## config.mk

```make
export PLATFORM = asap7
export DESIGN_NAME = sum_accumulator
export DESIGN_NICKNAME = d
export VERILOG_FILES = /design/src/rtl/sum_accumulator_pkg.sv /design/src/rtl/RippleCarryAdder.sv /design/src/rtl/sum_accumulator.sv
export SDC_FILE = /design/constraint.sdc
export NUM_CORES = 1
export LEC_CHECK = 0
export BUFFER_PORTS_ARGS = -buffer_cell BUFx4_ASAP7_75t_R
export CAP_MARGIN = 20
export CORE_MARGIN = 1
export CORE_UTILIZATION = 45
export CORNER = BC
export DETAILED_ROUTE_END_ITERATION = 10
export PLACE_DENSITY_LB_ADDON = 0.2
export RECOVER_POWER = 100
export SYNTH_ARGS = -nofsm -noshare
export SYNTH_HDL_FRONTEND = slang
export SYNTH_SLANG_ARGS = --single-unit
export TNS_END_PERCENT = 10
```

## constraint.sdc

```tcl
# times in ps, capacitances in fF
create_clock -name clk -period 550 [get_ports clk]
set_input_delay 110 -clock clk [delete_from_list [all_inputs] [get_ports clk]]
set_output_delay 110 -clock clk [all_outputs]
set_load 0.5 [all_outputs]
```

## src/rtl/sum_accumulator_pkg.sv

```systemverilog
// Shared types and default sizes for the frame-sum accumulator.
// Holds the three-state FSM encoding used by sum_accumulator.
package sum_accumulator_pkg;

  localparam int WIDTH_DEF = 6;
  localparam int CNT_W_DEF = 4;

  typedef enum logic [1:0] {
    IDLE  = 2'd0,
    ACCUM = 2'd1,
    DONE  = 2'd2
  } state_t;

endpackage

```

## src/rtl/RippleCarryAdder.sv

```systemverilog
// Combinational ripple-carry adder, SUM = (A + B) mod 2^WIDTH; zero latency, no flow control.
// The final carry-out is not exported; callers recover wrap from the result itself.
module RippleCarryAdder #(
  parameter int WIDTH = 6
) (
  input  logic [WIDTH-1:0] A,
  input  logic [WIDTH-1:0] B,
  output logic [WIDTH-1:0] SUM
);

  logic [WIDTH-1:0] c;

  assign c[0] = 1'b0;

  for (genvar i = 0; i < WIDTH - 1; i++) begin : g_carry
    assign c[i+1] = (A[i] & B[i]) | (c[i] & (A[i] ^ B[i]));
  end

  assign SUM = A ^ B ^ c;

endmodule

```

## src/rtl/sum_accumulator.sv

```systemverilog
// Sums count operands per frame (valid/ready in, valid/ready out); result valid one cycle after last operand.
// Result holds in DONE until out_ready; in_ready is only offered while collecting operands.
module sum_accumulator
  import sum_accumulator_pkg::*;
#(
  parameter int WIDTH = WIDTH_DEF,
  parameter int CNT_W = CNT_W_DEF
) (
  input  logic             clk,
  input  logic             reset,
  input  logic             start,
  input  logic [CNT_W-1:0] count,
  input  logic             in_valid,
  input  logic [WIDTH-1:0] in_data,
  output logic             in_ready,
  output logic             out_valid,
  output logic [WIDTH-1:0] out_sum,
  output logic             out_overflow,
  input  logic             out_ready,
  output logic             busy
);

  state_t           state;
  state_t           state_nxt;
  logic [WIDTH-1:0] acc;
  logic [WIDTH-1:0] acc_nxt;
  logic             ovf;
  logic [CNT_W-1:0] remaining;
  logic             xfer;
  logic             carry;
  logic             last_xfer;

  RippleCarryAdder #(
    .WIDTH (WIDTH)
  ) u_adder (
    .A   (acc),
    .B   (in_data),
    .SUM (acc_nxt)
  );

  // An unsigned modular sum wraps exactly when it ends up below its old value.
  assign carry     = (acc_nxt < acc);
  assign xfer      = in_valid && (state == ACCUM);
  assign last_xfer = xfer && (remaining == CNT_W'(1));

  always_comb begin
    state_nxt = state;
    case (state)
      IDLE: begin
        if (start) begin
          state_nxt = (count == '0) ? DONE : ACCUM;
        end
      end
      ACCUM: begin
        if (last_xfer) begin
          state_nxt = DONE;
        end
      end
      DONE: begin
        if (out_ready) begin
          state_nxt = IDLE;
        end
      end
      default: state_nxt = IDLE;
    endcase
  end

  always_ff @(posedge clk or posedge reset) begin
    if (reset) begin
      state     <= IDLE;
      acc       <= '0;
      ovf       <= 1'b0;
      remaining <= '0;
    end else begin
      state <= state_nxt;
      if (state == IDLE && start) begin
        acc       <= '0;
        ovf       <= 1'b0;
        remaining <= count;
      end else if (xfer) begin
        acc       <= acc_nxt;
        ovf       <= ovf | carry;
        remaining <= remaining - CNT_W'(1);
      end
    end
  end

  assign in_ready     = (state == ACCUM);
  assign out_valid    = (state == DONE);
  assign busy         = (state != IDLE);
  assign out_sum      = acc;
  assign out_overflow = ovf;

endmodule

```

==> run summary, run 1 <==
Vias in the first global route: 954
Setup crit start kind: input pin
Total CTS buffers: 3
Period utilisation layout: 0.510
Worst Path Required: 567 ps
Drc violations: 0
Critical path's slowest cell: XNOR2x2
WS Path Type: in -> reg
Final setup skew: 2.40 ps
Delay-heaviest family, CP: compound AO/OA/AOI/OAI gates
Post-route ant nets: 0
Status: finished clean
CTS resizes: 0
Die area: 55.3 sq um
Hold path depth: 1
Max Fanout on Critical Path: 4
Initial DRC count: 29
CTS H-tree lvls: 1
Yosys cell types: 34
Sequential fraction of the synthesis area: 0.371
Final hold violation count: 0
Area growth syn-to-layout: 27.6%
Unrepaired setup endpoints after global routing: no
Share of the synthesized area in the top cell type: 0.371
Post-synthesis async set-or-reset flop share: 1.00
Input/output buffers: 24
Worst slew pin tran: 103 ps
Initial core utilization: 0.480
CP peak stage delay: 29 ps
Root buffer cell: BUFx2
Setup tns final: 0 ps
Die height: 7.44 microns
Hold WC Path Type: reg -> reg
Main synth FF type: DFFASRHQNx1
Number of max-cap violations: 0
Largest net degree at the start of global routing: 15
Mapped Area: 13.3 sq um
Placed Area: 16.9 sq um
CTS Sinks: 13
Worst-skew pair later-pin latency: 31 ps
DR vias: 905
Post-layout instance count excluding filler cells: 166
All-Layer GR Usage: 0.0556
Routed wire length per instance: 1.42 microns
# diodes: 0
Leading area contributor after synthesis: DFFASRHQNx1
Tmin final: 281 ps
Count leader, synth: DFFASRHQNx1
# rows: 19
CP Data Arrival Time: 298 ps
Post-CTS setup buffer count: 0
Placed insts: 162
Worst vdd ir: 5250 uV
CTS tree: built
Main area contributors after synthesis: DFFASRHQNx1 (37%), NOR2x1 (6.6%), AO21x1 (3.9%), XNOR2x2 (3.6%), NAND2x1 (3.3%)
IO Pins: 25
Endpoints failing setup: 0
WP depth: 9
Die width: 7.44 microns
R2R depth: 9
Post-DP HPWL: 187 microns
Wire length of the first global-routing pass: 409 microns
CP bufs+invs: 1
Max-slew headroom: 0.679
Post-synth top cells: DFFASRHQNx1 (13), NOR2x1 (10), INVx1 (9)
Share of layout cells above drive strength 1: 0.344
Max Root-Sink Buffers: 2
DR pass1 iterations: 2
Power Dens Cells: 14,400 nW/um^2
Clk slew on worst S/H paths: 19 ps
Detailed Route WL: 235 microns
Grt total ovfl: 0
Nets@finish: 146
Leakage Power: 8.62 nW
Max-slew violation count: 0
FMAX: 3560 MHz
Via density: 5.45
Synthesis Warnings: 1
Kind of end point of the critical path: flop
GPL Wtd Cong: 0.471
Number of synthesized register bits: 13
Post-route cell area: 17.0 sq um
Synthesized netlist cell count: 91
Core area: 27.7 sq um
Hold-fix buffers at CTS: 0
Finished Core Util: 0.613
Cells along the critical path: BUFx4 -> AO21x1 -> AND3x1 -> OA21x2 -> FAx1 -> FAx1 -> XNOR2x2 -> AO21x1 -> OA21x2
Syn Area/Cell: 0.146 sq um
per-stage QoR:
| stage | hold slack, ps | setup slack, ps | total power [mW] |
|---|---|---|---|
| 2_1_floorplan | 39.0 | 264 | 0.198 |
| 3_3_place_gp | 39.8 | 242 | 0.226 |
| 3_5_place_dp | 40.2 | 237 | 0.228 |
| 4_1_cts | 40.4 | 269 | 0.250 |
| 5_1_grt | 39.2 | 264 | 0.255 |
| 6_report | 38.3 | 269 | 0.245 |
registers in the layout, summed over array words and instances (netlist names):
signal,flops
out_overflow,1
out_sum,6
remaining,4
state,2
power breakdown:
part / total [mW] / switching (mW) / internal, mW
sequential: 0.0774 / 0.0175 / 0.0599
combinational: 0.146 / 0.0654 / 0.0805
clock: 0.0216 / 0.0119 / 0.00968
final cells by class:
type	count	area, sq um
clock buffer	4	0.292
fill	155	10.7
inverter	12	0.569
multi-input combinational	62	7.06
sequential	13	4.93
tap	38	1.11
tie	13	0.569
timing repair buffer	24	2.45
layer usage:
metal  global-route usage  wire length, microns  vias up
M7                      0                     0        -
M6                      0                     0        0
M5                 0.0207                    10        0
M4                 0.0246                    20       13
M3                  0.107                   112       41
M2                  0.121                    92      498
M1                      -                     -      353
logic make-up (layout without fill, tap and decap cells):
| group | Yosys count | after routing | synth area share |
|---|---|---|---|
| AND/OR/NAND/NOR | 30 | 30 | 0.226 |
| AO/OA/AOI/OAI | 22 | 22 | 0.194 |
| buffers and inverters | 15 | 40 | 0.0779 |
| flip-flops | 13 | 13 | 0.371 |
| XOR/XNOR | 7 | 7 | 0.0877 |
| adder cells (fa/ha/maj) | 3 | 3 | 0.0406 |
| other | 1 | 13 | 0.00329 |
cells in the final DEF (no fill, tap or decap):
cell / count
NAND2x1: 5
NOR2x1: 10
INVx1: 11
AOI22x1: 1
OR4x1: 1
AOI21x1: 3
DFFASRHQNx1: 13
XOR2x1: 2
AND4x1: 1
TIEHIx1: 13
OAI22x1: 1
INVx4: 1
BUFx2: 4
AND5x1: 2
XNOR2x2: 3
AO21x1: 6
OR3x1: 2
BUFx4: 24
AO31x2: 1
AO22x1: 1
OA21x2: 3
OAI21x1: 3
AOI211x1: 1
XNOR2x1: 1
NOR2x2: 1
FAx1: 2
MAJx2: 1
AND2x2: 4
AO32x1: 1
AND3x1: 4
AO21x2: 1
XOR2x2: 1
worst paths after layout:
kind	slack, ps	from	to
setup / recovery	269	in_data[0]	out_sum[5]
hold / removal	38	out_sum[1]	out_sum[1]
setup reg to reg	300	out_sum[1]	out_sum[5]
hold reg to reg	38	out_sum[1]	out_sum[1]
max in group asynchronous	435	reset	remaining[2]
min in group asynchronous	99	reset	out_sum[0]
Note: power is estimated with default switching activity, not from simulation.
==> inputs of run 2 (changes only) <==
==> constraint.sdc (replaced) <==
# times in ps, capacitances in fF
create_clock -name clk -period 245 [get_ports clk]
set_input_delay 49 -clock clk [delete_from_list [all_inputs] [get_ports clk]]
set_output_delay 49 -clock clk [all_outputs]
set_load 0.5 [all_outputs]
==> run 2 against run 1 <==
Against the previous run:
- register-to-register slack got worse by 290 ps
- critical path depth unchanged
- highest routed layer unchanged
- core utilization increased by 0.68 points
- global-route usage decreased by 0.10 points
==> run summary, run 2 (same netlist as run 1, synthesis figures left out) <==
Max Root-Sink Buffers: 2
DR pass1 iterations: 3
WS Path Type: reg -> reg
Largest net degree at the start of global routing: 15
Die width: 7.44 microns
CTS resizes: 0
Leading cell types in the layout, fill and taps excluded: BUFx4 (24), DFFASRHQNx1 (13), TIEHIx1 (13)
Detailed Route WL: 235 microns
Kind of end point of the critical path: flop
Setup tns final: 0 ps
Hold path depth: 2
Worst-skew pair later-pin latency: 31 ps
Core area: 27.7 sq um
# rows: 19
Hold path start: count[2]
Post-DP HPWL: 187 microns
GPL Wtd Cong: 0.469
Critical path's slowest cell: DFFASRHQNx1
Grt total ovfl: 0
CTS Sinks: 13
Placed Area: 17.1 sq um
Die area: 55.3 sq um
Total CTS buffers: 3
R2r endpoint: out_sum[5]
Worst flop-to-flop path startpoint: out_sum[1]
Max-slew headroom: 0.676
Worst slack at placement: 2.47 ps
Final setup skew: 2.22 ps
Post-CTS setup buffer count: 0
Root buffer cell: BUFx2
FMAX: 4260 MHz
Worst Path Required: 265 ps
Status: finished clean
# diodes: 0
IO Pins: 25
Hold Crit Endpoint: remaining[2]
Wire length of the first global-routing pass: 401 microns
All-Layer GR Usage: 0.0546
Total power: 0.557 mW
Worst vdd ir: 13,300 uV
CTS H-tree lvls: 1
Input/output buffers: 24
Hold-fix buffers at CTS: 0
Via density: 5.58
Max-slew violation count: 0
Unrepaired setup endpoints after global routing: no
CP peak stage delay: 50 ps
CTS tree: built
Initial core utilization: 0.480
Max Fanout on Critical Path: 3
Final hold violation count: 0
Number of max-cap violations: 0
Post-route ant nets: 0
Share of layout cells above drive strength 1: 0.362
Tmin final: 235 ps
Cells along the critical path: INVx2 -> AO31x2 -> AND3x1 -> OA21x2 -> FAx1 -> FAx1 -> XNOR2x2 -> AO21x1 -> OA21x2
Filler instances: 159
Vias in the first global route: 957
Flop-to-flop setup slack: 10 ps
Initial DRC count: 25
CP Data Arrival Time: 255 ps
Routed wire length per instance: 1.40 microns
Number of flip-flops in the largest register: 6
Worst slew pin tran: 104 ps
Hold WC Path Type: in -> reg
Leakage Power: 8.78 nW
Finished Core Util: 0.619
Drc violations: 0
Nets@finish: 148
Die height: 7.44 microns
Clk slew on worst S/H paths: 18 ps
Area growth syn-to-layout: 29.1%
Setup ws final: 10.2 ps
R2R depth: 9
Setup crit start kind: flop
DR vias: 938
Power Dens Cells: 32,500 nW/um^2
Most common cell after layout, fill and taps aside: BUFx4
Period utilisation layout: 0.958
Endpoints failing setup: 0
Post-route cell area: 17.2 sq um
==> run 2: cell count changes in the layout (fill, tap and decap cells not counted) <==
cell and change:
INVx1 -1, INVx2 +1, BUFx3 +2
==> run 2: worst max-delay path, delay by kind of cell, from the launching register on <==
family,cells,cell delay (ps)
compound gates,4,69
flops,1,50
fa+ha+maj,2,44
xor+xnor,1,29
simple gates,1,21
buf+inv,1,11
==> run 2: per-layer routing <==
layer	global-route usage	part of all wire	wire (microns)	up-vias
M1	-	-	-	358
M2	0.119	0.37	88	514
M3	0.102	0.48	113	53
M4	0.0174	0.085	20	13
M5	0.0296	0.055	13	0
M6	0	0	0	0
M7	0	0	0	-
==> run 2: worst max-delay path by stage <==
stage                           from  cells past startpoint  slack (ps)      endpoint
final                     out_sum[1]                      9          10    out_sum[5]
after global routing      out_sum[1]                     10         0.7  out_overflow
after CTS                 out_sum[1]                      9           9    out_sum[5]
after detailed placement  in_data[0]                      9           2    out_sum[5]
after global placement    in_data[0]                      9           6    out_sum[5]
after floorplan           out_sum[1]                      9          11    out_sum[5]
==> run 2: per-stage QoR <==
stage	hold WS [ps]	instances
6_report	35.8	168
5_1_grt	35.1	168
4_1_cts	35.4	168
3_5_place_dp	40.3	164
3_3_place_gp	39.8	164
2_1_floorplan	39.0	103
==> run 2: final cells by class <==
| class | instances | area (sq um) | area share |
|---|---|---|---|
| inverter | 12 | 0.583 | 0.0340 |
| timing repair buffer | 26 | 2.62 | 0.153 |
| sequential | 13 | 4.93 | 0.287 |
| tap | 38 | 1.11 | 0.0646 |
| clock buffer | 4 | 0.292 | 0.0170 |
| multi-input combinational | 62 | 7.06 | 0.411 |
| tie | 13 | 0.569 | 0.0331 |
==> run 2: report_power, final <==
group,switching [mW],internal (mW)
clock,0.0267,0.0217
combinational,0.148,0.186
sequential,0.0401,0.135
==> inputs of run 3 (changes only) <==
--- a/config.mk
+++ b/config.mk
@@ -12,7 +12,7 @@
 export CORNER = BC
 export DETAILED_ROUTE_END_ITERATION = 10
 export PLACE_DENSITY_LB_ADDON = 0.2
-export RECOVER_POWER = 100
+export RECOVER_POWER = 25
 export SYNTH_ARGS = -nofsm -noshare
 export SYNTH_HDL_FRONTEND = slang
 export SYNTH_SLANG_ARGS = --single-unit
==> run 3 against run 2 <==
Against the previous run:
- combinational power grew 1%
- hold slack lost 0.061 ps
- clock skew shrank 0.16 ps
- largest power group unchanged
- clock power is essentially flat
- non-clock buffer count is the same
- fmax is essentially flat
- critical endpoint unchanged
- sequential power is essentially flat
- clock-buffer cell count is the same
- via count grew 1.9%
- sequential cell count is the same
- first-iteration DRC count shrank 12%
==> run summary, run 3 (same netlist as run 1, synthesis figures left out) <==
CTS Sinks: 13
Number of flip-flops in the largest register: 6
Detailed Route WL: 231 microns
Die area: 55.3 sq um
Worst vdd ir: 13,400 uV
Core area: 27.7 sq um
Final setup skew: 2.06 ps
Hold Slack: 35.7 ps
Placed insts: 164
Post-layout instance count excluding filler cells: 168
Number of max-cap violations: 0
Drc violations: 0
Largest net degree at the start of global routing: 15
Area growth syn-to-layout: 30.9%
Finished Core Util: 0.628
Filler instances: 156
Unrepaired setup endpoints after global routing: no
FMAX: 4260 MHz
Via density: 5.69
Worst Path Required: 265 ps
CP peak stage delay: 50 ps
All-Layer GR Usage: 0.0546
IO Pins: 25
DR vias: 956
Post-route M2 wirelength: 87 microns
Most common cell after layout, fill and taps aside: BUFx4
Clk slew on worst S/H paths: 18 ps
Hold-fix buffers at CTS: 0
Vias in the first global route: 957
Delay-heaviest family, CP: compound AO/OA/AOI/OAI gates
Max-slew headroom: 0.739
Cells along the critical path: INVx2 -> AO31x2 -> AND3x1 -> OA21x2 -> FAx1 -> FAx1 -> XNOR2x2 -> AO21x1 -> OA21x2
CTS resizes: 0
Hold WC Path Type: in -> reg
Tmin final: 235 ps
Sequential Area: 4.93 sq um
Die width: 7.44 microns
Power Dens Cells: 32,300 nW/um^2
Nets@finish: 148
DR pass1 iterations: 2
GPL Wtd Cong: 0.469
CTS tree: built
Total CTS buffers: 3
CP Data Arrival Time: 255 ps
Worst-skew pair later-pin latency: 31 ps
CP bufs+invs: 1
Worst slew pin tran: 83.6 ps
Root buffer cell: BUFx2
Post-route ant nets: 0
Post-DP HPWL: 187 microns
Die height: 7.44 microns
Initial core utilization: 0.480
Share of layout cells above drive strength 1: 0.385
Final hold violation count: 0
Input/output buffers: 24
Routed wire length per instance: 1.38 microns
Max Fanout on Critical Path: 3
Area of the multi-input gates: 7.29 sq um
Post-CTS setup buffer count: 0
Wire length of the first global-routing pass: 401 microns
CTS H-tree lvls: 1
# rows: 19
Max Root-Sink Buffers: 2
Critical path's slowest cell: DFFASRHQNx1
Period utilisation layout: 0.958
Setup tns final: 0 ps
Max-slew violation count: 0
Endpoints failing setup: 0
Leading cell types in the layout, fill and taps excluded: BUFx4 (24), DFFASRHQNx1 (13), TIEHIx1 (13)
Grt total ovfl: 0
Total power: 0.562 mW
WS Path Type: reg -> reg
Setup crit start kind: flop
Leakage Power: 9.02 nW
Kind of end point of the critical path: flop
Initial DRC count: 22
Status: finished clean
M3 WL: 104 microns
Routed wl M4: 23 microns
# diodes: 0
run 3: cell count changes in the layout (fill, tap and decap cells not counted):
cell	change
AND3x1	-2
AND3x4	+2
INVx1	-1
INVx2	+1
run 3: per-layer routing:
metal | GRT usage | share of wire | up-vias
M1 | - | - | 358
M2 | 0.119 | 0.38 | 514
M3 | 0.102 | 0.45 | 65
M4 | 0.0174 | 0.10 | 19
M5 | 0.0296 | 0.065 | 0
M6 | 0 | 0 | 0
M7 | 0 | 0 | -
run 3: through the flow:
stage          cell area (sq um)  worst slack [ps]
2_1_floorplan               13.8              10.6
3_3_place_gp                17.1              5.79
3_5_place_dp                17.1              2.47
4_1_cts                     17.4              8.95
5_1_grt                     17.4              1.06
6_report                    17.4              10.2
run 3: path summary, 6_finish.rpt:
kind                                end        from  cells after the start  slack [ps]
setup / recovery             out_sum[5]  out_sum[1]                      9          10
hold / removal             remaining[2]    count[2]                      2          36
setup reg to reg             out_sum[5]  out_sum[1]                      9          10
hold reg to reg              out_sum[1]  out_sum[1]                      1          40
max in group asynchronous  remaining[2]       reset                      2         190
min in group asynchronous    out_sum[0]       reset                      2          39
run 3: cell type report:
type                    instances  area share
well taps                      38      0.0637
multi-input cells              62       0.419
tie cells                      13      0.0327
repair buffers                 26       0.151
clock buffers                   4      0.0168
inverters                      12      0.0343
flip-flops and latches         13       0.283
run 3: power by group:
part           leakage (nW)  total [mW]  switching (mW)  internal [mW]
Clock                 0.174      0.0483          0.0266         0.0217
Sequential             1.50       0.176          0.0416          0.135
Combinational          7.35       0.338           0.149          0.189
Total                  9.02       0.562           0.217          0.345
